Note: the PDK is modified. The flow below ran on ASAP7 with modified .lib files, in which the cells' delays, pin capacitances and power were randomly rescaled. The results are therefore not those of the original ASAP7. The other PDK files (.lef, .gds, wire RC) are unchanged.

[config.mk]
export PLATFORM = asap7
export DESIGN_NAME = fetch_ctrl_flat
export DESIGN_NICKNAME = d
export VERILOG_FILES = /design/src/rtl/fetch_ctrl_if.sv /design/src/rtl/fetch_ctrl.sv /design/src/flat_wrapper.sv
export SDC_FILE = /design/constraint.sdc
export NUM_CORES = 1
export LEC_CHECK = 0
export ABC_CLOCK_PERIOD_IN_PS = 300
export BUFFER_PORTS_ARGS = -buffer_cell BUFx2_ASAP7_75t_R
export CORE_MARGIN = 1.2
export CORE_UTILIZATION = 30
export CORNER = TC
export CTS_BUF_LIST = BUFx4_ASAP7_75t_R
export DETAILED_ROUTE_END_ITERATION = 8
export SLEW_MARGIN = 10
export SYNTH_ARGS = -nofsm -noshare
export SYNTH_HDL_FRONTEND = slang
export SYNTH_SLANG_ARGS = --single-unit
export TC_NLDM_LIB_FILES = /design/modified/asap7sc7p5t_AO_RVT_TT_nldm_211120.lib /design/modified/asap7sc7p5t_INVBUF_RVT_TT_nldm_220122.lib /design/modified/asap7sc7p5t_OA_RVT_TT_nldm_211120.lib /design/modified/asap7sc7p5t_SIMPLE_RVT_TT_nldm_211120.lib /design/modified/asap7sc7p5t_SEQ_RVT_TT_nldm_220123.lib
[constraint.sdc]
# times in ps, capacitances in fF
create_clock -name clk -period 300 [get_ports clk]
set_clock_uncertainty 10 [all_clocks]
set_input_delay 45 -clock clk [delete_from_list [all_inputs] [get_ports clk]]
set_output_delay 45 -clock clk [all_outputs]
set_load 0.5 [all_outputs]
[src/rtl/fetch_ctrl_if.sv]
// Instruction-memory bus: single-outstanding request/grant/response.
// The master modport is the fetch sequencer; the slave modport is the memory.
interface fetch_ctrl_if;
    logic        imem_req;
    logic [31:0] imem_addr;
    logic        imem_gnt;
    logic        imem_rvalid;
    logic [31:0] imem_rdata;

    modport master (
        output imem_req,
        output imem_addr,
        input  imem_gnt,
        input  imem_rvalid,
        input  imem_rdata
    );

    modport slave (
        input  imem_req,
        input  imem_addr,
        output imem_gnt,
        output imem_rvalid,
        output imem_rdata
    );
endinterface

[src/rtl/fetch_ctrl.sv]
// Instruction-fetch sequencer: owns the PC, issues one outstanding fetch at a
// time, holds the fetched word in a one-entry valid/ready register for decode,
// and applies exception/redirect with squash of in-flight fetches.
// Optional macro FETCH_CTRL_PERF_EN adds perf_fetched / perf_squashed counters.
module fetch_ctrl #(
    parameter logic [31:0] RESET_VEC = 32'h0000_0000,
    parameter logic [31:0] EXC_VEC   = 32'h8000_0180
) (
    input  logic                clk,
    input  logic                rst,
    fetch_ctrl_if.master        imem,
    output logic                if_valid,
    output logic [31:0]         if_instr,
    output logic [31:0]         if_pc,
    input  logic                if_ready,
    input  logic                redirect,
    input  logic [31:0]         redirect_pc,
    input  logic                exc,
`ifdef FETCH_CTRL_PERF_EN
    output logic [31:0]         perf_fetched,
    output logic [31:0]         perf_squashed,
`endif
    output logic [31:0]         pc
);

    typedef enum logic [2:0] {IDLE, REQ, WAIT, HOLD, DRAIN} state_t;

    state_t      state_q, state_d;
    logic [31:0] pc_q, pc_d;
    logic        capture;
    logic        flush;
    logic [31:0] flush_pc;

    // Exception wins over redirect; targets are forced word-aligned.
    assign flush    = exc | redirect;
    assign flush_pc = exc ? EXC_VEC : (redirect_pc & 32'hFFFF_FFFC);

    assign imem.imem_req  = (state_q == REQ);
    assign imem.imem_addr = pc_q;
    assign pc             = pc_q;
    // The output register holds a valid word exactly while parked in HOLD.
    assign if_valid       = (state_q == HOLD);

    // Next-state and next-PC selection.
    always_comb begin
        // NOTE: every signal gets a default first so no path leaves it unassigned (no latch).
        state_d = state_q;
        pc_d    = pc_q;
        capture = 1'b0;
        case (state_q)
            IDLE: begin
                if (flush) begin
                    pc_d = flush_pc;
                end else begin
                    state_d = REQ;
                end
            end
            REQ: begin
                if (flush) begin
                    pc_d    = flush_pc;
                    // A granted request leaves a response in flight that must be drained.
                    state_d = imem.imem_gnt ? DRAIN : IDLE;
                end else if (imem.imem_gnt) begin
                    state_d = WAIT;
                end
            end
            WAIT: begin
                if (flush) begin
                    pc_d    = flush_pc;
                    state_d = imem.imem_rvalid ? IDLE : DRAIN;
                end else if (imem.imem_rvalid) begin
                    capture = 1'b1;
                    pc_d    = pc_q + 32'd4;
                    state_d = HOLD;
                end
            end
            HOLD: begin
                if (flush) begin
                    pc_d    = flush_pc;
                    state_d = IDLE;
                end else if (if_ready) begin
                    state_d = REQ;
                end
            end
            DRAIN: begin
                if (flush) begin
                    pc_d = flush_pc;
                end
                if (imem.imem_rvalid) begin
                    state_d = IDLE;
                end
            end
            default: begin
                state_d = IDLE;
            end
        endcase
    end

    // State, PC and output-register update.
    always_ff @(posedge clk or negedge rst) begin
        if (!rst) begin
            state_q  <= IDLE;
            pc_q     <= RESET_VEC;
            if_instr <= 32'h0;
            if_pc    <= 32'h0;
        end else begin
            // NOTE: sequential state uses non-blocking assignments so every flop samples pre-edge values.
            state_q <= state_d;
            pc_q    <= pc_d;
            if (capture) begin
                if_instr <= imem.imem_rdata;
                if_pc    <= pc_q;
            end
        end
    end

`ifdef FETCH_CTRL_PERF_EN
    logic fire;
    logic squash;

    assign fire   = if_valid && if_ready;
    // A squash discards something only when a valid word or a not-yet-drained
    // response exists; a flush in DRAIN re-targets an already-discarded fetch.
    assign squash = flush && ((state_q == HOLD) || (state_q == WAIT) ||
                              ((state_q == REQ) && imem.imem_gnt));

    // Performance counters, wrapping modulo 2^32.
    always_ff @(posedge clk or negedge rst) begin
        if (!rst) begin
            perf_fetched  <= 32'h0;
            perf_squashed <= 32'h0;
        end else begin
            if (fire) begin
                perf_fetched <= perf_fetched + 32'd1;
            end
            if (squash) begin
                perf_squashed <= perf_squashed + 32'd1;
            end
        end
    end
`endif

endmodule

[src/flat_wrapper.sv]
// flat-port wrapper written by rule: the top's interface ports become plain ports
module fetch_ctrl_flat 
#(
    parameter logic [31:0] RESET_VEC = 32'h0000_0000,
    parameter logic [31:0] EXC_VEC   = 32'h8000_0180
)
  (clk, rst, if_valid, if_instr, if_pc, if_ready, redirect, redirect_pc, exc, pc, imem_imem_req, imem_imem_addr, imem_imem_gnt, imem_imem_rvalid, imem_imem_rdata);
  fetch_ctrl_if imem_i ();
  input  logic clk;
  input  logic rst;
  output logic if_valid;
  output logic [31:0] if_instr;
  output logic [31:0] if_pc;
  input  logic if_ready;
  input  logic redirect;
  input  logic [31:0] redirect_pc;
  input  logic exc;
  output logic [31:0] pc;
  output wire logic [$bits(imem_i.imem_req)-1:0] imem_imem_req;
  output wire logic [$bits(imem_i.imem_addr)-1:0] imem_imem_addr;
  input wire logic [$bits(imem_i.imem_gnt)-1:0] imem_imem_gnt;
  input wire logic [$bits(imem_i.imem_rvalid)-1:0] imem_imem_rvalid;
  input wire logic [$bits(imem_i.imem_rdata)-1:0] imem_imem_rdata;
  assign imem_imem_req = imem_i.imem_req;
  assign imem_imem_addr = imem_i.imem_addr;
  assign imem_i.imem_gnt = imem_imem_gnt;
  assign imem_i.imem_rvalid = imem_imem_rvalid;
  assign imem_i.imem_rdata = imem_imem_rdata;
  fetch_ctrl #(.RESET_VEC(RESET_VEC), .EXC_VEC(EXC_VEC)) u_core (.clk(clk), .rst(rst), .imem(imem_i), .if_valid(if_valid), .if_instr(if_instr), .if_pc(if_pc), .if_ready(if_ready), .redirect(redirect), .redirect_pc(redirect_pc), .exc(exc), .pc(pc));
endmodule
[asap7_excerpts/config.mk]
# Excerpt of asap7/config.mk
# A value set with ?= is a default, which the design's own settings replace.
export DONT_USE_CELLS          = *x1p*_ASAP7* *xp*_ASAP7*
export DONT_USE_CELLS          += SDF* ICG*
export IO_PLACER_H             ?= M4
export IO_PLACER_V             ?= M5
export PLACE_DENSITY ?= 0.60
export MIN_ROUTING_LAYER       ?= M2
export MIN_CLK_ROUTING_LAYER   ?= M4
export MAX_ROUTING_LAYER       ?= M7
[asap7_excerpts/tech.lef]
# Excerpt of asap7/lef/asap7_tech_1x_201209.lef
LAYER M1
  TYPE ROUTING ;
  DIRECTION VERTICAL ;
  PITCH 0.036 ;
  WIDTH 0.018 ;
END M1
LAYER M2
  TYPE ROUTING ;
  DIRECTION HORIZONTAL ;
  WIDTH 0.018 ;
  PITCH 0.045 0.036 ;
END M2
LAYER M3
  TYPE ROUTING ;
  DIRECTION VERTICAL ;
  PITCH 0.036 ;
  WIDTH 0.018 ;
END M3
LAYER M4
  TYPE ROUTING ;
  DIRECTION HORIZONTAL ;
  PITCH 0.048 ;
  WIDTH 0.024 ;
END M4
LAYER M5
  TYPE ROUTING ;
  DIRECTION VERTICAL ;
  PITCH 0.048 ;
  WIDTH 0.024 ;
END M5
LAYER M6
  TYPE ROUTING ;
  DIRECTION HORIZONTAL ;
  PITCH 0.064 ;
  WIDTH 0.032 ;
END M6
LAYER M7
  TYPE ROUTING ;
  DIRECTION VERTICAL ;
  PITCH 0.064 ;
  WIDTH 0.032 ;
  TYPE ROUTING ;
  DIRECTION VERTICAL ;
END M7
# Excerpt of asap7/lef/asap7sc7p5t_28_R_1x_220121a.lef
SITE asap7sc7p5t
  CLASS CORE ;
  SIZE 0.054 BY 0.270 ;
END asap7sc7p5t
[asap7_excerpts/setRC.tcl]
# Excerpt of asap7/setRC.tcl
# Resistance in kohm and capacitance in fF, per um of wire. Final timing uses extracted values instead.
set_layer_rc -layer M2 -resistance 4.62311E-02 -capacitance 1.84542E-01
set_layer_rc -layer M3 -resistance 3.63251E-02 -capacitance 1.53955E-01
set_layer_rc -layer M4 -resistance 2.03083E-02 -capacitance 1.89434E-01
set_layer_rc -layer M5 -resistance 1.93005E-02 -capacitance 1.71593E-01
set_layer_rc -layer M6 -resistance 1.18619E-02 -capacitance 1.76146E-01
set_layer_rc -layer M7 -resistance 1.25311E-02 -capacitance 1.47030E-01
set_wire_rc -signal -resistance 3.23151E-02 -capacitance 1.73323E-01
set_wire_rc -clock -resistance 5.13971E-02 -capacitance 1.44549E-01
[asap7_excerpts/modified/cells.lib]
/* Modified .lib (not the original ASAP7 values) */
/* Excerpt of the modified library that the flow read. It holds, for a selection of cell families,
   the type with the most instances after synthesis of run 1. It also covers part of the worst setup
   path after synthesis of run 1. Delay tables are given for some arcs of that path, cut to the rows
   and columns near its slews and loads. The other tables are samples, cut to their first index
   points. All files have the units and conditions of the first. Everything else is left out. */
/* /design/modified/asap7sc7p5t_AO_RVT_TT_nldm_211120.lib (modified) */
library (asap7sc7p5t_AO_RVT_TT_nldm_211120) {
  delay_model : table_lookup;
  capacitive_load_unit (1,ff);
  leakage_power_unit : "1pW";
  time_unit : "1ps";
  voltage_unit : "1V";
  nom_voltage : 0.7;
  lu_table_template (delay_template_7x7_x1) {
    variable_1 : input_net_transition;
    variable_2 : total_output_net_capacitance;
  }
  power_lut_template (power_template_7x7_x1) {
    variable_1 : input_transition_time;
    variable_2 : total_output_net_capacitance;
  }
  cell (AO21x1_ASAP7_75t_R) {
    area : 0.08748;
    leakage_power () {
      value : 60.6665;
    }
    pin (Y) {
      direction : output;
      function : "(A1 * A2) + (B)";
      max_capacitance : 46.08;
      timing () {
        related_pin : "A1";
        timing_sense : positive_unate;
        timing_type : combinational;
        cell_rise (delay_template_7x7_x1) {
          index_1 ("5, 10, 20");
          index_2 ("0.72, 1.44, 2.88");
          values ( \
            "10.9385, 13.0855, 16.9867", \
            "11.6654, 13.8113, 17.7089", \
            "13.0005, 15.1486, 19.0542" \
          );
        }
      }
      internal_power () {
        related_pin : "B";
        when : "(!A1 * !A2)";
        rise_power (power_template_7x7_x1) {
          index_1 ("5, 10, 20");
          index_2 ("0.72, 1.44, 2.88");
          values ( \
            "0.0596325, 0.0620243, 0.0639825", \
            "0.0571781, 0.0594348, 0.061465", \
            "0.0547732, 0.0566752, 0.0592372" \
          );
        }
      }
    }
    pin (A1) {
      direction : input;
      capacitance : 0.594947;
      rise_capacitance : 0.594947;
      fall_capacitance : 0.585803;
    }
    pin (A2) {
      direction : input;
      capacitance : 0.609921;
      rise_capacitance : 0.609921;
      fall_capacitance : 0.609483;
    }
    pin (B) {
      direction : input;
      capacitance : 0.610689;
      rise_capacitance : 0.604026;
      fall_capacitance : 0.610689;
    }
  }
}
/* /design/modified/asap7sc7p5t_INVBUF_RVT_TT_nldm_220122.lib (modified) */
library (asap7sc7p5t_INVBUF_RVT_TT_nldm_211120) {
  lu_table_template (delay_template_7x7_x1) {
    variable_1 : input_net_transition;
    variable_2 : total_output_net_capacitance;
  }
  cell (BUFx2_ASAP7_75t_R) {
    area : 0.0729;
    leakage_power () {
      value : 61.3917;
    }
    pin (Y) {
      direction : output;
      function : "A";
      max_capacitance : 92.16;
    }
    pin (A) {
      direction : input;
      capacitance : 0.630449;
      rise_capacitance : 0.630449;
      fall_capacitance : 0.630391;
    }
  }
  cell (BUFx6f_ASAP7_75t_R) {
    area : 0.1458;
    pin (Y) {
      direction : output;
      function : "A";
      max_capacitance : 184.32;
      timing () {
        related_pin : "A";
        timing_sense : positive_unate;
        timing_type : combinational;
        cell_fall (delay_template_7x7_x1) {
          index_1 ("5, 10, 20");
          index_2 ("2.88, 5.76, 11.52, 23.04");
          values ( \
            "13.7945, 15.7507, 19.0218, 24.8605", \
            "15.3866, 17.3445, 20.6221, 26.4698", \
            "18.4965, 20.4266, 23.7046, 29.5384" \
          );
        }
      }
    }
    pin (A) {
      direction : input;
      capacitance : 1.41939;
      rise_capacitance : 1.41799;
      fall_capacitance : 1.41939;
    }
  }
  cell (INVx1_ASAP7_75t_R) {
    area : 0.04374;
    leakage_power () {
      value : 25.0678;
    }
    pin (Y) {
      direction : output;
      function : "!A";
      max_capacitance : 46.08;
      timing () {
        related_pin : "A";
        timing_sense : negative_unate;
        timing_type : combinational;
        cell_rise (delay_template_7x7_x1) {
          index_1 ("5, 10, 20");
          index_2 ("0.72, 1.44, 2.88");
          values ( \
            "4.48965, 6.39681, 10.1241", \
            "5.65458, 7.55034, 11.2534", \
            "7.53558, 9.92459, 13.757" \
          );
        }
      }
    }
    pin (A) {
      direction : input;
      capacitance : 0.793508;
      rise_capacitance : 0.793508;
      fall_capacitance : 0.793148;
    }
  }
}
/* /design/modified/asap7sc7p5t_OA_RVT_TT_nldm_211120.lib (modified) */
library (asap7sc7p5t_OA_RVT_TT_nldm_211120) {
  lu_table_template (delay_template_7x7_x1) {
    variable_1 : input_net_transition;
    variable_2 : total_output_net_capacitance;
  }
  power_lut_template (power_template_7x7_x1) {
    variable_1 : input_transition_time;
    variable_2 : total_output_net_capacitance;
  }
  cell (OA21x2_ASAP7_75t_R) {
    area : 0.10206;
    leakage_power () {
      value : 94.2457;
    }
    pin (Y) {
      direction : output;
      function : "(A1 * B) + (A2 * B)";
      max_capacitance : 92.16;
      timing () {
        related_pin : "A2";
        timing_sense : positive_unate;
        timing_type : combinational;
        cell_fall (delay_template_7x7_x1) {
          index_1 ("5, 10, 20, 40");
          index_2 ("1.44, 2.88");
          values ( \
            "23.2746, 26.6588", \
            "24.6105, 28.0058", \
            "27.6981, 31.0921", \
            "33.5964, 37.0099" \
          );
        }
      }
      internal_power () {
        related_pin : "B";
        when : "(!A1 * A2)";
        rise_power (power_template_7x7_x1) {
          index_1 ("5, 10");
          index_2 ("1.44, 2.88, 5.76");
          values ( \
            "0.157901, 0.165532, 0.173274", \
            "0.154535, 0.161936, 0.169875" \
          );
        }
      }
    }
    pin (A1) {
      direction : input;
      capacitance : 0.704449;
      rise_capacitance : 0.694874;
      fall_capacitance : 0.704449;
    }
    pin (A2) {
      direction : input;
      capacitance : 0.742812;
      rise_capacitance : 0.741583;
      fall_capacitance : 0.742812;
    }
    pin (B) {
      direction : input;
      capacitance : 0.727271;
      rise_capacitance : 0.727271;
      fall_capacitance : 0.717691;
    }
  }
}
/* /design/modified/asap7sc7p5t_SIMPLE_RVT_TT_nldm_211120.lib (modified) */
library (asap7sc7p5t_SIMPLE_RVT_TT_nldm_211120) {
  lu_table_template (delay_template_7x7_x1) {
    variable_1 : input_net_transition;
    variable_2 : total_output_net_capacitance;
  }
  cell (AND3x1_ASAP7_75t_R) {
    area : 0.08748;
    leakage_power () {
      value : 48.3648;
    }
    pin (Y) {
      direction : output;
      function : "(A * B * C)";
      max_capacitance : 46.08;
      timing () {
        related_pin : "A";
        timing_sense : positive_unate;
        timing_type : combinational;
        cell_rise (delay_template_7x7_x1) {
          index_1 ("5, 10");
          index_2 ("0.72, 1.44");
          values ( \
            "14.6751, 17.2094", \
            "15.5433, 18.1092" \
          );
        }
      }
    }
    pin (A) {
      direction : input;
      capacitance : 0.536677;
      rise_capacitance : 0.536083;
      fall_capacitance : 0.536677;
    }
    pin (B) {
      direction : input;
      capacitance : 0.503244;
      rise_capacitance : 0.503244;
      fall_capacitance : 0.492402;
    }
    pin (C) {
      direction : input;
      capacitance : 0.502584;
      rise_capacitance : 0.502584;
      fall_capacitance : 0.490742;
    }
  }
  cell (NAND2x1_ASAP7_75t_R) {
    area : 0.08748;
    leakage_power () {
      value : 41.056;
    }
    pin (Y) {
      direction : output;
      function : "(!A) + (!B)";
      max_capacitance : 46.08;
      timing () {
        related_pin : "A";
        timing_sense : negative_unate;
        timing_type : combinational;
        cell_rise (delay_template_7x7_x1) {
          index_1 ("5, 10");
          index_2 ("0.72, 1.44, 2.88");
          values ( \
            "8.61299, 11.0733, 15.8719", \
            "10.0368, 12.5778, 17.3604" \
          );
        }
      }
    }
    pin (A) {
      direction : input;
      capacitance : 1.27734;
      rise_capacitance : 1.27734;
      fall_capacitance : 1.23062;
    }
    pin (B) {
      direction : input;
      capacitance : 1.27753;
      rise_capacitance : 1.27561;
      fall_capacitance : 1.27753;
    }
  }
  cell (NOR2x1_ASAP7_75t_R) {
    area : 0.08748;
    leakage_power () {
      value : 36.1076;
    }
    pin (Y) {
      direction : output;
      function : "(!A * !B)";
      max_capacitance : 46.08;
      timing () {
        related_pin : "A";
        timing_sense : negative_unate;
        timing_type : combinational;
        cell_rise (delay_template_7x7_x1) {
          index_1 ("5, 10");
          index_2 ("0.72, 1.44");
          values ( \
            "6.2674, 8.16202", \
            "7.28277, 9.19235" \
          );
        }
      }
    }
    pin (A) {
      direction : input;
      capacitance : 1.16158;
      rise_capacitance : 1.11794;
      fall_capacitance : 1.16158;
    }
    pin (B) {
      direction : input;
      capacitance : 1.17993;
      rise_capacitance : 1.17993;
      fall_capacitance : 1.17706;
    }
  }
  cell (OR3x1_ASAP7_75t_R) {
    area : 0.08748;
    leakage_power () {
      value : 81.9928;
    }
    pin (Y) {
      direction : output;
      function : "(A) + (B) + (C)";
      max_capacitance : 46.08;
      timing () {
        related_pin : "C";
        timing_sense : positive_unate;
        timing_type : combinational;
        cell_fall (delay_template_7x7_x1) {
          index_1 ("10, 20, 40");
          index_2 ("0.72, 1.44, 2.88");
          values ( \
            "15.9907, 17.9689, 21.2416", \
            "17.1394, 19.1149, 22.3739", \
            "19.1677, 21.1627, 24.4443" \
          );
        }
      }
    }
    pin (A) {
      direction : input;
      capacitance : 0.733471;
      rise_capacitance : 0.733471;
      fall_capacitance : 0.730871;
    }
    pin (B) {
      direction : input;
      capacitance : 0.685797;
      rise_capacitance : 0.671761;
      fall_capacitance : 0.685797;
    }
    pin (C) {
      direction : input;
      capacitance : 0.686152;
      rise_capacitance : 0.670807;
      fall_capacitance : 0.686152;
    }
  }
  cell (OR5x1_ASAP7_75t_R) {
    area : 0.11664;
    pin (Y) {
      direction : output;
      function : "(A) + (B) + (C) + (D) + (E)";
      max_capacitance : 46.08;
      timing () {
        related_pin : "D";
        timing_sense : positive_unate;
        timing_type : combinational;
        cell_fall (delay_template_7x7_x1) {
          index_1 ("20, 40");
          index_2 ("0.72, 1.44, 2.88");
          values ( \
            "26.3157, 28.8049, 32.8083", \
            "28.2679, 30.7643, 34.7559" \
          );
        }
      }
      timing () {
        related_pin : "E";
        timing_sense : positive_unate;
        timing_type : combinational;
        cell_fall (delay_template_7x7_x1) {
          index_1 ("10, 20, 40");
          index_2 ("2.88, 5.76");
          values ( \
            "32.0853, 38.609", \
            "33.1214, 39.6441", \
            "34.9001, 41.4219" \
          );
        }
      }
    }
    pin (A) {
      direction : input;
      capacitance : 0.64066;
      rise_capacitance : 0.64066;
      fall_capacitance : 0.638968;
    }
    pin (B) {
      direction : input;
      capacitance : 0.582387;
      rise_capacitance : 0.568113;
      fall_capacitance : 0.582387;
    }
    pin (C) {
      direction : input;
      capacitance : 0.580327;
      rise_capacitance : 0.565645;
      fall_capacitance : 0.580327;
    }
    pin (D) {
      direction : input;
      capacitance : 0.581109;
      rise_capacitance : 0.566731;
      fall_capacitance : 0.581109;
    }
    pin (E) {
      direction : input;
      capacitance : 0.627371;
      rise_capacitance : 0.611951;
      fall_capacitance : 0.627371;
    }
  }
  cell (TIEHIx1_ASAP7_75t_R) {
    area : 0.04374;
    leakage_power () {
      value : 0.482258;
    }
    pin (H) {
      direction : output;
      function : "1";
    }
  }
  cell (XNOR2x2_ASAP7_75t_R) {
    area : 0.16038;
    leakage_power () {
      value : 120.634;
    }
    pin (Y) {
      direction : output;
      function : "(A * B) + (!A * !B)";
      max_capacitance : 92.16;
      timing () {
        related_pin : "A";
        timing_sense : positive_unate;
        timing_type : combinational;
        when : "B";
        cell_rise (delay_template_7x7_x1) {
          index_1 ("5, 10");
          index_2 ("1.44, 2.88, 5.76");
          values ( \
            "14.0768, 16.4524, 20.5322", \
            "14.819, 17.1943, 21.2749" \
          );
        }
      }
    }
    pin (A) {
      direction : input;
      capacitance : 1.25472;
      rise_capacitance : 1.24923;
      fall_capacitance : 1.25472;
    }
    pin (B) {
      direction : input;
      capacitance : 1.21305;
      rise_capacitance : 1.21305;
      fall_capacitance : 1.07814;
    }
  }
}
/* /design/modified/asap7sc7p5t_SEQ_RVT_TT_nldm_220123.lib (modified) */
library (asap7sc7p5t_SEQ_RVT_TT_nldm_220123) {
  lu_table_template (delay_template_7x7) {
    variable_1 : input_net_transition;
    variable_2 : total_output_net_capacitance;
  }
  power_lut_template (passive_power_template_7x1) {
    variable_1 : input_transition_time;
  }
  cell (DFFASRHQNx1_ASAP7_75t_R) {
    area : 0.37908;
    leakage_power () {
      value : 279.898;
    }
    pin (QN) {
      direction : output;
      function : "IQN";
      max_capacitance : 46.08;
      timing () {
        related_pin : "CLK";
        timing_sense : non_unate;
        timing_type : rising_edge;
        cell_fall (delay_template_7x7) {
          index_1 ("5, 10, 20");
          index_2 ("1.44, 2.88, 5.76");
          values ( \
            "31.9732, 36.9689, 44.3549", \
            "32.9218, 37.92, 45.306", \
            "34.7693, 39.7684, 47.1557" \
          );
        }
      }
    }
    pin (CLK) {
      direction : input;
      capacitance : 0.393464;
      rise_capacitance : 0.393464;
      fall_capacitance : 0.391932;
      internal_power () {
        when : "(!D * !RESETN * !SETN * !QN)";
        rise_power (passive_power_template_7x1) {
          index_1 ("5, 10");
          values ( \
            "0.138847, 0.137336" \
          );
        }
      }
    }
    pin (D) {
      direction : input;
      capacitance : 0.477427;
      rise_capacitance : 0.477427;
      fall_capacitance : 0.474942;
    }
    pin (RESETN) {
      direction : input;
      capacitance : 0.628821;
      rise_capacitance : 0.628821;
      fall_capacitance : 0.626725;
    }
    pin (SETN) {
      direction : input;
      capacitance : 0.917532;
      rise_capacitance : 0.915654;
      fall_capacitance : 0.917532;
    }
    ff (IQN,IQNN) {
      clear : "!SETN";
      clocked_on : "CLK";
      next_state : "!D";
      preset : "!RESETN";
    }
  }
}
Results with the modified .lib:
* Cells and area after synthesis of run 1, for the excerpt's cell types
** Cells by type
- INVx1 :: count 104, area 4.549 sq um
- DFFASRHQNx1 :: count 95, area 36.013 sq um
- BUFx2 :: count 67, area 4.884 sq um
- AO21x1 :: count 60, area 5.249 sq um
- OA21x2 :: count 50, area 5.103 sq um
- OR3x1 :: count 47, area 4.112 sq um
- AND3x1 :: count 40, area 3.499 sq um
- NOR2x1 :: count 9, area 0.787 sq um
- NAND2x1 :: count 8, area 0.700 sq um
- OR5x1 :: count 5, area 0.583 sq um
- XNOR2x2 :: count 1, area 0.160 sq um
- BUFx6f :: count 1, area 0.146 sq um
- TIEHIx1 :: count 1, area 0.044 sq um
- types not in the excerpt (17) :: count 84, area 9.608 sq um
- all cells :: count 572, area 75.437 sq um

* Slew, load and delay along the worst setup path after synthesis of run 1
Ideal clock, no wire load.
** Launch
- Path type :: register to register
- Clock arrival at the launching flip-flop :: 0.0 ps
** Arcs
- DFFASRHQNx1 :: pins CLK to QN, edge in and out rise to fall, input slew 0.0 ps, output load 3.81 fF, arc delay 38.4 ps, arrival at the output 38.4 ps
- OR5x1 :: pins D to Y, edge in and out fall to fall, input slew 24.2 ps, output load 2.66 fF, arc delay 32.6 ps, arrival at the output 71.0 ps
- OR5x1 :: pins E to Y, edge in and out fall to fall, input slew 16.5 ps, output load 3.35 fF, arc delay 33.8 ps, arrival at the output 104.8 ps
- OR2x2 :: pins B to Y, edge in and out fall to fall, input slew 19.0 ps, output load 1.42 fF, arc delay 14.8 ps, arrival at the output 119.6 ps
- BUFx6f :: pins A to Y, edge in and out fall to fall, input slew 6.1 ps, output load 6.45 fF, arc delay 16.5 ps, arrival at the output 136.2 ps
- OR3x1 :: pins C to Y, edge in and out fall to fall, input slew 10.5 ps, output load 1.82 fF, arc delay 18.9 ps, arrival at the output 155.0 ps
- OA21x2 :: pins A2 to Y, edge in and out fall to fall, input slew 10.7 ps, output load 0.74 fF, arc delay 23.2 ps, arrival at the output 178.2 ps
- OA21x2 :: pins A2 to Y, edge in and out fall to fall, input slew 9.0 ps, output load 0.47 fF, arc delay 22.1 ps, arrival at the output 200.3 ps
** End of the path
- Arrival time :: 200.3 ps
- Required time :: 285.5 ps
- Path slack :: 85.2 ps

Results with the modified .lib:
==> impl_metrics.yaml, run 1 <==
critical_path:
  crit_buf_inv: 0
  ff2ff_path_depth: 6
  end_kind: "flop"
  crit_family: "simple AND/OR/NAND/NOR gates"
  cp_cell_sequence: "OR5x1 > OR3x2 > OR3x1 > OR5x1 > OA211x2 > OA22x2"
  path_max_fanout: 6
  r2r-start: "u_core.imem.imem_addr[2]$_DFFE_PN0P_"
  crit_arrival_ps: 274
  rr_endpoint: "u_core.imem.imem_addr[21]$_DFFE_PN0P_"
  rrSetupSlack_ps: 71
  cpPeakStageDelay_ps: 47
  critPathKind: "flop to flop"
  cpMostUsedCell: "OR5x1"
  crit_path_top_delay_cell: "DFFASRHQNx1"
  worstPathRequired_ps: 345
  critPathLaunchType: "flop"
route:
  wirelength_um: 2160
  wl_m2_um: 814
  vias: 6556
  viasPerCell: 6.68
  drc_errors: 0
  wl_per_cell_um: 2.20
  highest-signal-layer: "M5"
  drt_pre_antenna_iters: 4
  dr_wl_m4_um: 179
  wl_m3_um: 1030
  ant_nets: 0
  drt_iter0_markers: 191
power_and_ir_drop:
  switching_power_uw: 284
  p_per_area_nw_per_um2: 5810
  p_clk_frac: 0.283
  leakage_nw: 43.7
  p_comb_frac: 0.359
  p_seq_frac: 0.359
  power.total_uw: 568
  p_int_uw: 284
  ir_drop_mv: 1.55
  switching_share: 0.500
clocking:
  cts_num_sinks: 95
  htreeDepth: 3
  cts_setup_buffers: 0
  clockRootBuffer: "BUFx4"
  clk_pin_slew_worst_paths_ps: 24
  cts_tree: "done"
  clk_latency_ps: 59
  numCtsBuffers: 9
  clockBufferDepth: 2
synth:
  avgSynthCellArea_sq_um: 0.132
  ys_ff_latch: 95
  synth-async-reset-ratio: 1.00
  synth-seq-area-share: 0.477
  yosysWarnings: 1
  syn_area_sq_um: 75.4
  synth_cell_types: 30
  ys.flop_type: "DFFASRHQNx1"
  synth_cells: 572
finish:
  diodes: 0
  final_util: 0.396
  layout_common_cells: "BUFx2 (233), INVx1 (105), DFFASRHQNx1 (95), TIEHIx1 (95), AO21x1 (60)"
  nFillCells: 1338
  final_nets: 931
  layout-drive-gt1-share: 0.385
  mostFrequentLayoutCell: "BUFx2"
  multi_input_area_sq_um: 29.7
  ff_latch_area_sq_um: 36.0
  syn2layout_area_growth_pct: 29.6
placement:
  port-buffer-count: 192
  gp_congestion: 0.536
  dp_hpwl_um: 1590
die:
  die_x_um: 18.3
  initial_core_util: 0.306
  core_sq_um: 247
  die_h_um: 18.3
  dieArea_sq_um: 333
  fp-row-count: 58
  io_pins: 201
timing:
  min_period_ps: 229
  slew_headroom: 0.624
  tightest_slew_ps: 120
  max_freq_mhz: 4360
  slew_violations: 0
  whs_ps: -0.101
  period_share: 0.764
  rsz0062_at_grt: "no"
  final.setup.tns_ps: 0
  hold_violations: 1
  setup_viol: 0
global_route:
  grt_first_pass_wirelength_um: 3230
  grt_max_degree: 38
  grt_pass1_vias: 5973
  grt_use_total: 0.0761
  grt_overflow: 0
outcome:
  failed_checks: "hold timing"
  outcome: "finished with violations"
job:
  cap_violations: 0
hold_path:
  hold_class: "input port to async pin"
how the worst max path moves through the flow:
stage	startpoint	cells past startpoint	to	slack (ps)
3_3_place_gp	exc	7	u_core.imem.imem_addr[22]$_DFFE_PN0P_	54
3_5_place_dp	exc	7	u_core.imem.imem_addr[22]$_DFFE_PN0P_	53
2_1_floorplan	u_core.imem.imem_addr[5]$_DFFE_PN0P_	7	u_core.imem.imem_addr[19]$_DFFE_PN0P_	85
5_1_grt	u_core.state_q[1]$_DFFE_PN0P_	4	u_core.if_pc[8]$_DFFE_PN0P_	66
4_1_cts	u_core.imem.imem_addr[2]$_DFFE_PN0P_	6	u_core.imem.imem_addr[21]$_DFFE_PN0P_	71
6_report	u_core.imem.imem_addr[2]$_DFFE_PN0P_	6	u_core.imem.imem_addr[21]$_DFFE_PN0P_	71
cell families (layout without fill, tap and decap cells):
logic type / count (synthesis) / in the layout / synth area share
other cells: 2 / 101 / 0.00116
simple gates: 136 / 136 / 0.163
xor+xnor: 1 / 1 / 0.00213
buf+inv: 173 / 367 / 0.128
compound gates: 165 / 165 / 0.229
flops: 95 / 95 / 0.477
synth_stat cells, drive strengths merged, types with 6 or more instances:
cell,number,share of area
AND3,40,0.046
OAI21,11,0.017
BUF,69,0.068
OR4,12,0.016
OR3,48,0.056
AO22,11,0.019
OA21,50,0.068
NOR2,9,0.010
INV,104,0.060
OA211,6,0.0093
OR2,7,0.0081
DFFASRHQN,95,0.48
AO21,60,0.070
NAND2,8,0.0093
AO32,13,0.020
power by group through the flow:
stage | logic, mW | registers, mW | clock network, mW
2_1_floorplan | 0.129 | 0.203 | 0
3_3_place_gp | 0.199 | 0.207 | 0
3_5_place_dp | 0.200 | 0.207 | 0
4_1_cts | 0.207 | 0.203 | 0.164
5_1_grt | 0.220 | 0.206 | 0.173
6_report | 0.204 | 0.204 | 0.160
registers in the layout, indices dropped and copies added (netlist names):
name and count:
u_core.state_q 3, u_core.imem.imem_addr 30, u_core.if_instr 32, u_core.if_pc 30
worst register-to-register path, stage delays in order, from the launching register on:
cell and delay (ps):
DFFASRHQNx1 47, OR5x1 33, OR3x2 30, OR3x1 21, OR5x1 26, OA211x2 34, OA22x2 24
stage by stage:
stage	std cells	cell area, sq um	setup slack [ps]
floorplan	671	79.8	85.2
global placement	924	93.4	53.5
detailed placement	924	93.4	52.9
CTS	979	97.6	71.3
global route	981	97.8	65.6
finish	981	97.8	70.7
final cells by class:
type,count,area share
Sequential cell,95,0.368
Inverter,104,0.0465
Tie cell,101,0.0452
Multi-Input combinational cell,302,0.303
Clock inverter,7,0.00462
Clock buffer,9,0.00939
Tap cell,116,0.0346
Timing Repair Buffer,247,0.188
routing by layer:
layer,vias up,track usage
M7,-,0
M6,0,0
M5,0,0.0345
M4,140,0.0219
M3,436,0.151
M2,3610,0.165
M1,2370,-
timing repair:
item | CTS | global route
hold buffers | 39 | 2
resized for setup | 0 | 0
endpoints found under the hold margin | 37 | 2
(Power assumes the default switching activity.)
==> run 2, diff against run 1 <==
--- a/config.mk
+++ b/config.mk
@@ -5,7 +5,8 @@
 export SDC_FILE = /design/constraint.sdc
 export NUM_CORES = 1
 export LEC_CHECK = 0
-export ABC_CLOCK_PERIOD_IN_PS = 300
+export ABC_AREA = 1
+export ABC_CLOCK_PERIOD_IN_PS = 230
 export BUFFER_PORTS_ARGS = -buffer_cell BUFx2_ASAP7_75t_R
 export CORE_MARGIN = 1.2
 export CORE_UTILIZATION = 30
==> constraint.sdc (replaced) <==
# times in ps, capacitances in fF
create_clock -name clk -period 230 [get_ports clk]
set_clock_uncertainty 10 [all_clocks]
set_input_delay 34.5 -clock clk [delete_from_list [all_inputs] [get_ports clk]]
set_output_delay 34.5 -clock clk [all_outputs]
set_load 0.5 [all_outputs]
Results with the modified .lib:
==> run 2 against run 1 <==
Compared with the run above: the run now ends clean; sequential power rose by 130%; flip-flop and latch count unchanged; synthesized area up 13%; setup slack got worse by 50 ps; total power is 130% higher; worst hold slack better by 2.8 ps; non-clock buffer count grew 57; die area up 11%; combinational power rose to 3.1 times the previous value; synthesized cell count is 20% higher; clock power increased by 34%; largest cell class is now multi-input gates.
==> impl_metrics.yaml, run 2 <==
outcome:
  outcome: "finished, final reports clean"
critical_path:
  crit_path_top_delay_cell: "DFFASRHQNx1"
  crit_buf_inv: 1
  critPathLaunchType: "flop"
  startpoint: "u_core.state_q[2]$_DFFE_PN0P_"
  cpMostUsedCell: "NOR2x2"
  end_kind: "flop"
  cp_cell_sequence: "AND3x4 > NAND2x2 > AOI21x1 > NOR2x2 > INVx3 > AO21x1 > NOR2x1 > NOR2x2"
  cpPeakStageDelay_ps: 53
  critPathKind: "flop to flop"
  r2r-start: "u_core.state_q[2]$_DFFE_PN0P_"
  worstPathRequired_ps: 268
  path_max_fanout: 24
  crit_family: "simple AND/OR/NAND/NOR gates"
  crit_arrival_ps: 247
synth:
  synth-seq-area-share: 0.422
  synth_top_area_frac: 0.422
  avgSynthCellArea_sq_um: 0.125
  netlist_top_cells_area: "DFFASRHQNx1 (42%), NOR2x1 (12%), AO21x1 (9.2%)"
  synth_cell_types: 28
  synth-async-reset-ratio: 1.00
  syn_area_sq_um: 85.4
  ys.flop_type: "DFFASRHQNx1"
  synth_most_common_cell: "INVx1"
  ys_ff_latch: 95
  yosysWarnings: 1
  synth_common_cells: "INVx1 (124), NOR2x1 (121), DFFASRHQNx1 (95)"
  synth_cells: 684
  yosys.area.top_type: "DFFASRHQNx1"
finish:
  final_nets: 1105
  layout-drive-gt1-share: 0.354
  nFillCells: 1495
  ff_latch_area_sq_um: 36.0
  diodes: 0
  layout_common_cells: "BUFx2 (284), INVx1 (124), NOR2x1 (121)"
  multi_input_area_sq_um: 38.0
  largest_register: "u_core.if_instr"
  mostFrequentLayoutCell: "BUFx2"
  largest_register_ffs: 32
  syn2layout_area_growth_pct: 31.1
route:
  wl_per_cell_um: 1.90
  wl_m2_um: 889
  vias: 6919
  ant_nets: 0
  drc_errors: 0
  viasPerCell: 5.96
  dr_wl_m4_um: 237
  drt_pre_antenna_iters: 3
  wirelength_um: 2210
  drt_iter0_markers: 118
  highest-signal-layer: "M5"
  wl_m3_um: 978
timing:
  tightest_slew_ps: 167
  setup_viol: 0
  min_period_ps: 209
  period_share: 0.910
  slew_violations: 0
  max_freq_mhz: 4780
  final.setup.tns_ps: 0
  rsz0062_at_grt: "no"
  hold_violations: 0
  worst_slack_ps: 20.6
  slew_headroom: 0.479
power_and_ir_drop:
  p_int_uw: 604
  p_per_area_nw_per_um2: 11600
  p_comb_frac: 0.483
  p_clk_frac: 0.165
  ir_drop_mv: 3.10
  leakage_nw: 50.1
  p_seq_frac: 0.352
  switching_power_uw: 698
  switching_share: 0.536
placement:
  gp_congestion: 0.556
  dp_hpwl_um: 1650
  post-place-ws_ps: 19.4
  port-buffer-count: 192
hold_path:
  hold_class: "input port to flop"
  min_from: "redirect_pc[7]"
die:
  core_sq_um: 277
  dieArea_sq_um: 372
  fp-row-count: 61
  initial_core_util: 0.309
  io_pins: 201
  die_x_um: 19.3
  die_h_um: 19.3
clocking:
  clockBufferDepth: 2
  clk_pin_slew_worst_paths_ps: 27
  cts_setup_buffers: 0
  hold_buffers: 91
  htreeDepth: 3
  clockRootBuffer: "BUFx4"
  cts_tree: "done"
  numCtsBuffers: 9
  ctsResizeCount: 0
  clk_latency_ps: 60
  cts_num_sinks: 95
global_route:
  grt_first_pass_wirelength_um: 3340
  grt_overflow: 0
  grt_max_degree: 96
  grt_use_total: 0.0710
  grt_pass1_vias: 6420
job:
  cap_violations: 0
## run 2: worst reg2reg max path, delay by kind of cell, from the launching register on
family          cells  stage delay, ps
compound gates      2              41
flops               1              53
simple gates        5              66
buf+inv             1              29
## run 2: logic make-up (layout without fill, tap and decap cells)
| group | after synthesis | count (layout) | synth area share |
|---|---|---|---|
| flops | 95 | 95 | 0.422 |
| xor+xnor | 2 | 2 | 0.00375 |
| simple gates | 243 | 243 | 0.259 |
| compound gates | 153 | 153 | 0.182 |
| other cells | 2 | 101 | 0.00102 |
| buf+inv | 189 | 445 | 0.133 |
## run 2: through the flow
stage          hold slack, ps  cells   util  instance area, sq um  total power [mW]
6_report                 2.74   1161  0.405                   112              1.30
5_1_grt                0.0301   1161  0.405                   112              1.39
3_3_place_gp             25.6   1053  0.376                   104              1.08
4_1_cts                 0.305   1160  0.405                   112              1.32
2_1_floorplan            12.9    783      -                  89.8             0.916
3_5_place_dp             25.8   1053  0.376                   104              1.08
## run 2: worst paths after layout
check | to | slack [ps] | cells after the start
min in group asynchronous | u_core.state_q[2]$_DFFE_PN0P_ | 7 | 3
max in group asynchronous | u_core.if_instr[19]$_DFFE_PN0P_ | 148 | 3
max reg2reg | u_core.imem.imem_addr[2]$_DFFE_PN0P_ | 21 | 8
min reg2reg | u_core.imem.imem_addr[25]$_DFFE_PN0P_ | 25 | 1
min | u_core.imem.imem_addr[7]$_DFFE_PN0P_ | 3 | 4
max | u_core.imem.imem_addr[2]$_DFFE_PN0P_ | 21 | 8
## run 2: area by class of cell
cell class / instances / area share
inverters: 125 / 0.0491
multi-input cells: 398 / 0.339
tie cells: 101 / 0.0394
well taps: 122 / 0.0318
flip-flops and latches: 95 / 0.321
repair buffers: 304 / 0.206
clock buffers: 10 / 0.00911
clock inverters: 6 / 0.00377
## run 2: metal layers
layer / vias to the layer above / track usage
M4: 99 / 0.0250
M7: - / 0
M2: 3686 / 0.171
M1: 2705 / -
M5: 0 / 0.0225
M6: 0 / 0
M3: 429 / 0.132
## run 2: power by group through the flow
stage,Combinational [mW],Sequential (mW),Clock [mW]
after detailed placement,0.617,0.466,0
after global placement,0.613,0.464,0
after floorplan,0.478,0.438,0
after CTS,0.638,0.459,0.224
after global routing,0.679,0.468,0.239
final,0.628,0.459,0.215
==> run 3, diff against run 2 <==
--- a/config.mk
+++ b/config.mk
@@ -6,7 +6,7 @@
 export NUM_CORES = 1
 export LEC_CHECK = 0
 export ABC_AREA = 1
-export ABC_CLOCK_PERIOD_IN_PS = 230
+export ABC_CLOCK_PERIOD_IN_PS = 265
 export BUFFER_PORTS_ARGS = -buffer_cell BUFx2_ASAP7_75t_R
 export CORE_MARGIN = 1.2
 export CORE_UTILIZATION = 30
==> constraint.sdc (replaced) <==
# times in ps, capacitances in fF
create_clock -name clk -period 265 [get_ports clk]
set_clock_uncertainty 10 [all_clocks]
set_input_delay 39.75 -clock clk [delete_from_list [all_inputs] [get_ports clk]]
set_output_delay 39.75 -clock clk [all_outputs]
set_load 0.5 [all_outputs]
Results with the modified .lib:
==> run 3 against run 2 <==
Compared with the run above: sequential share of layout area is 0.48 points higher; sequential power fell by 13%; first-iteration DRC count shrank 11%; register-to-register slack better by 27 ps; global-route usage decreased by 0.086 points; total power shrank 14%; combinational power fell by 14%; cell count decreased by 2.0%; critical path depth is the same; die area unchanged.
==> impl_metrics.yaml, run 3 (same netlist as run 2, synthesis figures left out) <==
outcome:
  outcome: "finished, final reports clean"
route:
  vias: 6861
  dr_wl_m4_um: 232
  wirelength_um: 2180
  drt_pre_antenna_iters: 3
  drc_errors: 0
  wl_per_cell_um: 1.92
  wl_m3_um: 935
  wl_m2_um: 920
  ant_nets: 0
  drt_iter0_markers: 105
  viasPerCell: 6.03
global_route:
  grt_overflow: 0
  grt_use_total: 0.0701
  grt_first_pass_wirelength_um: 3300
  grt_max_degree: 47
  grt_pass1_vias: 6259
timing:
  hold_violations: 0
  period_share: 0.821
  min_period_ps: 217
  slew_violations: 0
  rsz0062_at_grt: "no"
  slew_headroom: 0.642
  max_freq_mhz: 4600
  setup_viol: 0
  whs_ps: 2.69
  tightest_slew_ps: 114
  final.setup.tns_ps: 0
power_and_ir_drop:
  p_comb_frac: 0.482
  switching_power_uw: 600
  leakage_nw: 49.4
  switching_share: 0.536
  p_int_uw: 520
  p_per_area_nw_per_um2: 10100
  p_clk_frac: 0.163
  p_seq_frac: 0.355
  power.total_mw: 1.12
  ir_drop_mv: 2.13
hold_path:
  hold_class: "input port to flop"
clocking:
  cts_tree: "done"
  clockRootBuffer: "BUFx4"
  numCtsBuffers: 9
  htreeDepth: 3
  ctsResizeCount: 0
  cts_setup_buffers: 0
  cts_num_sinks: 95
  clockBufferDepth: 2
  clk_latency_ps: 59
  hold_buffers: 65
  clk_pin_slew_worst_paths_ps: 25
die:
  die_h_um: 19.3
  dieArea_sq_um: 372
  io_pins: 201
  fp-row-count: 61
  initial_core_util: 0.309
  die_x_um: 19.3
  core_sq_um: 277
placement:
  dp_hpwl_um: 1670
  gp_congestion: 0.554
  port-buffer-count: 192
critical_path:
  worstPathRequired_ps: 304
  crit_arrival_ps: 256
  critPathLaunchType: "flop"
  end_kind: "flop"
  path_max_fanout: 20
  critPathKind: "flop to flop"
  rrSetupSlack_ps: 48
finish:
  largest_register_ffs: 32
  syn2layout_area_growth_pct: 29.2
  final_nets: 1082
  largest_register: "u_core.if_instr"
  layout_common_cells: "BUFx2 (268), INVx1 (126), NOR2x1 (121)"
  diodes: 0
  mostFrequentLayoutCell: "BUFx2"
  layout-drive-gt1-share: 0.338
job:
  cap_violations: 0
## run 3: cell types whose count changed in the layout (fill, tap and decap cells not counted), sizes merged
cell and delta:
BUF -23
## run 3: metal layers
layer  vias up  part of all wire  GRT usage
M1        2659                 -          -
M2        3687              0.42      0.176
M3         416              0.43      0.125
M4          99              0.11     0.0247
M5           0             0.043     0.0208
M6           0                 0          0
M7           -                 0          0
## run 3: area by class of cell
cell class / instances / area (sq um)
sequential: 95 / 36.0
timing repair buffer: 281 / 21.5
clock inverter: 6 / 0.379
tap: 122 / 3.56
multi-input combinational: 398 / 38.0
tie: 101 / 4.42
clock buffer: 10 / 1.02
fill: 1462 / 166
inverter: 125 / 5.50
## run 3: metrics by stage
step           instances  setup WS [ps]  cell area, sq um   util
2_1_floorplan        783           67.8              89.8      -
3_3_place_gp        1046           39.7               103  0.374
3_5_place_dp        1046           37.4               103  0.374
4_1_cts             1127           48.3               110  0.396
5_1_grt             1138           40.2               110  0.399
6_report            1138           47.5               110  0.399
## run 3: power by group through the flow
| stage | Sequential (mW) | Clock (mW) | Combinational, mW |
|---|---|---|---|
| 5_1_grt | 0.407 | 0.200 | 0.584 |
| 3_3_place_gp | 0.404 | 0 | 0.529 |
| 4_1_cts | 0.398 | 0.189 | 0.546 |
| 6_report | 0.398 | 0.183 | 0.539 |
| 3_5_place_dp | 0.404 | 0 | 0.533 |
| 2_1_floorplan | 0.380 | 0 | 0.415 |
## run 3: worst paths after layout
path / start / depth (start not counted) / endpoint
setup / recovery: u_core.state_q[1]$_DFFE_PN0P_ / 8 / u_core.imem.imem_addr[7]$_DFFE_PN0P_
hold / removal: redirect_pc[6] / 4 / u_core.imem.imem_addr[6]$_DFFE_PN0P_
setup reg to reg: u_core.state_q[1]$_DFFE_PN0P_ / 8 / u_core.imem.imem_addr[7]$_DFFE_PN0P_
hold reg to reg: u_core.imem.imem_addr[25]$_DFFE_PN0P_ / 1 / u_core.imem.imem_addr[25]$_DFFE_PN0P_
max in group asynchronous: rst / 3 / u_core.if_instr[19]$_DFFE_PN0P_
min in group asynchronous: rst / 2 / u_core.state_q[2]$_DFFE_PN0P_
## run 3: critical path: stages, from the launching register on
cell	delay [ps]
DFFASRHQNx1	44
INVx1	14
AND3x4	21
NAND2x2	8
AOI21x1	14
NOR2x2	12
BUFx3	41
OA21x2	32
AOI21x1	7
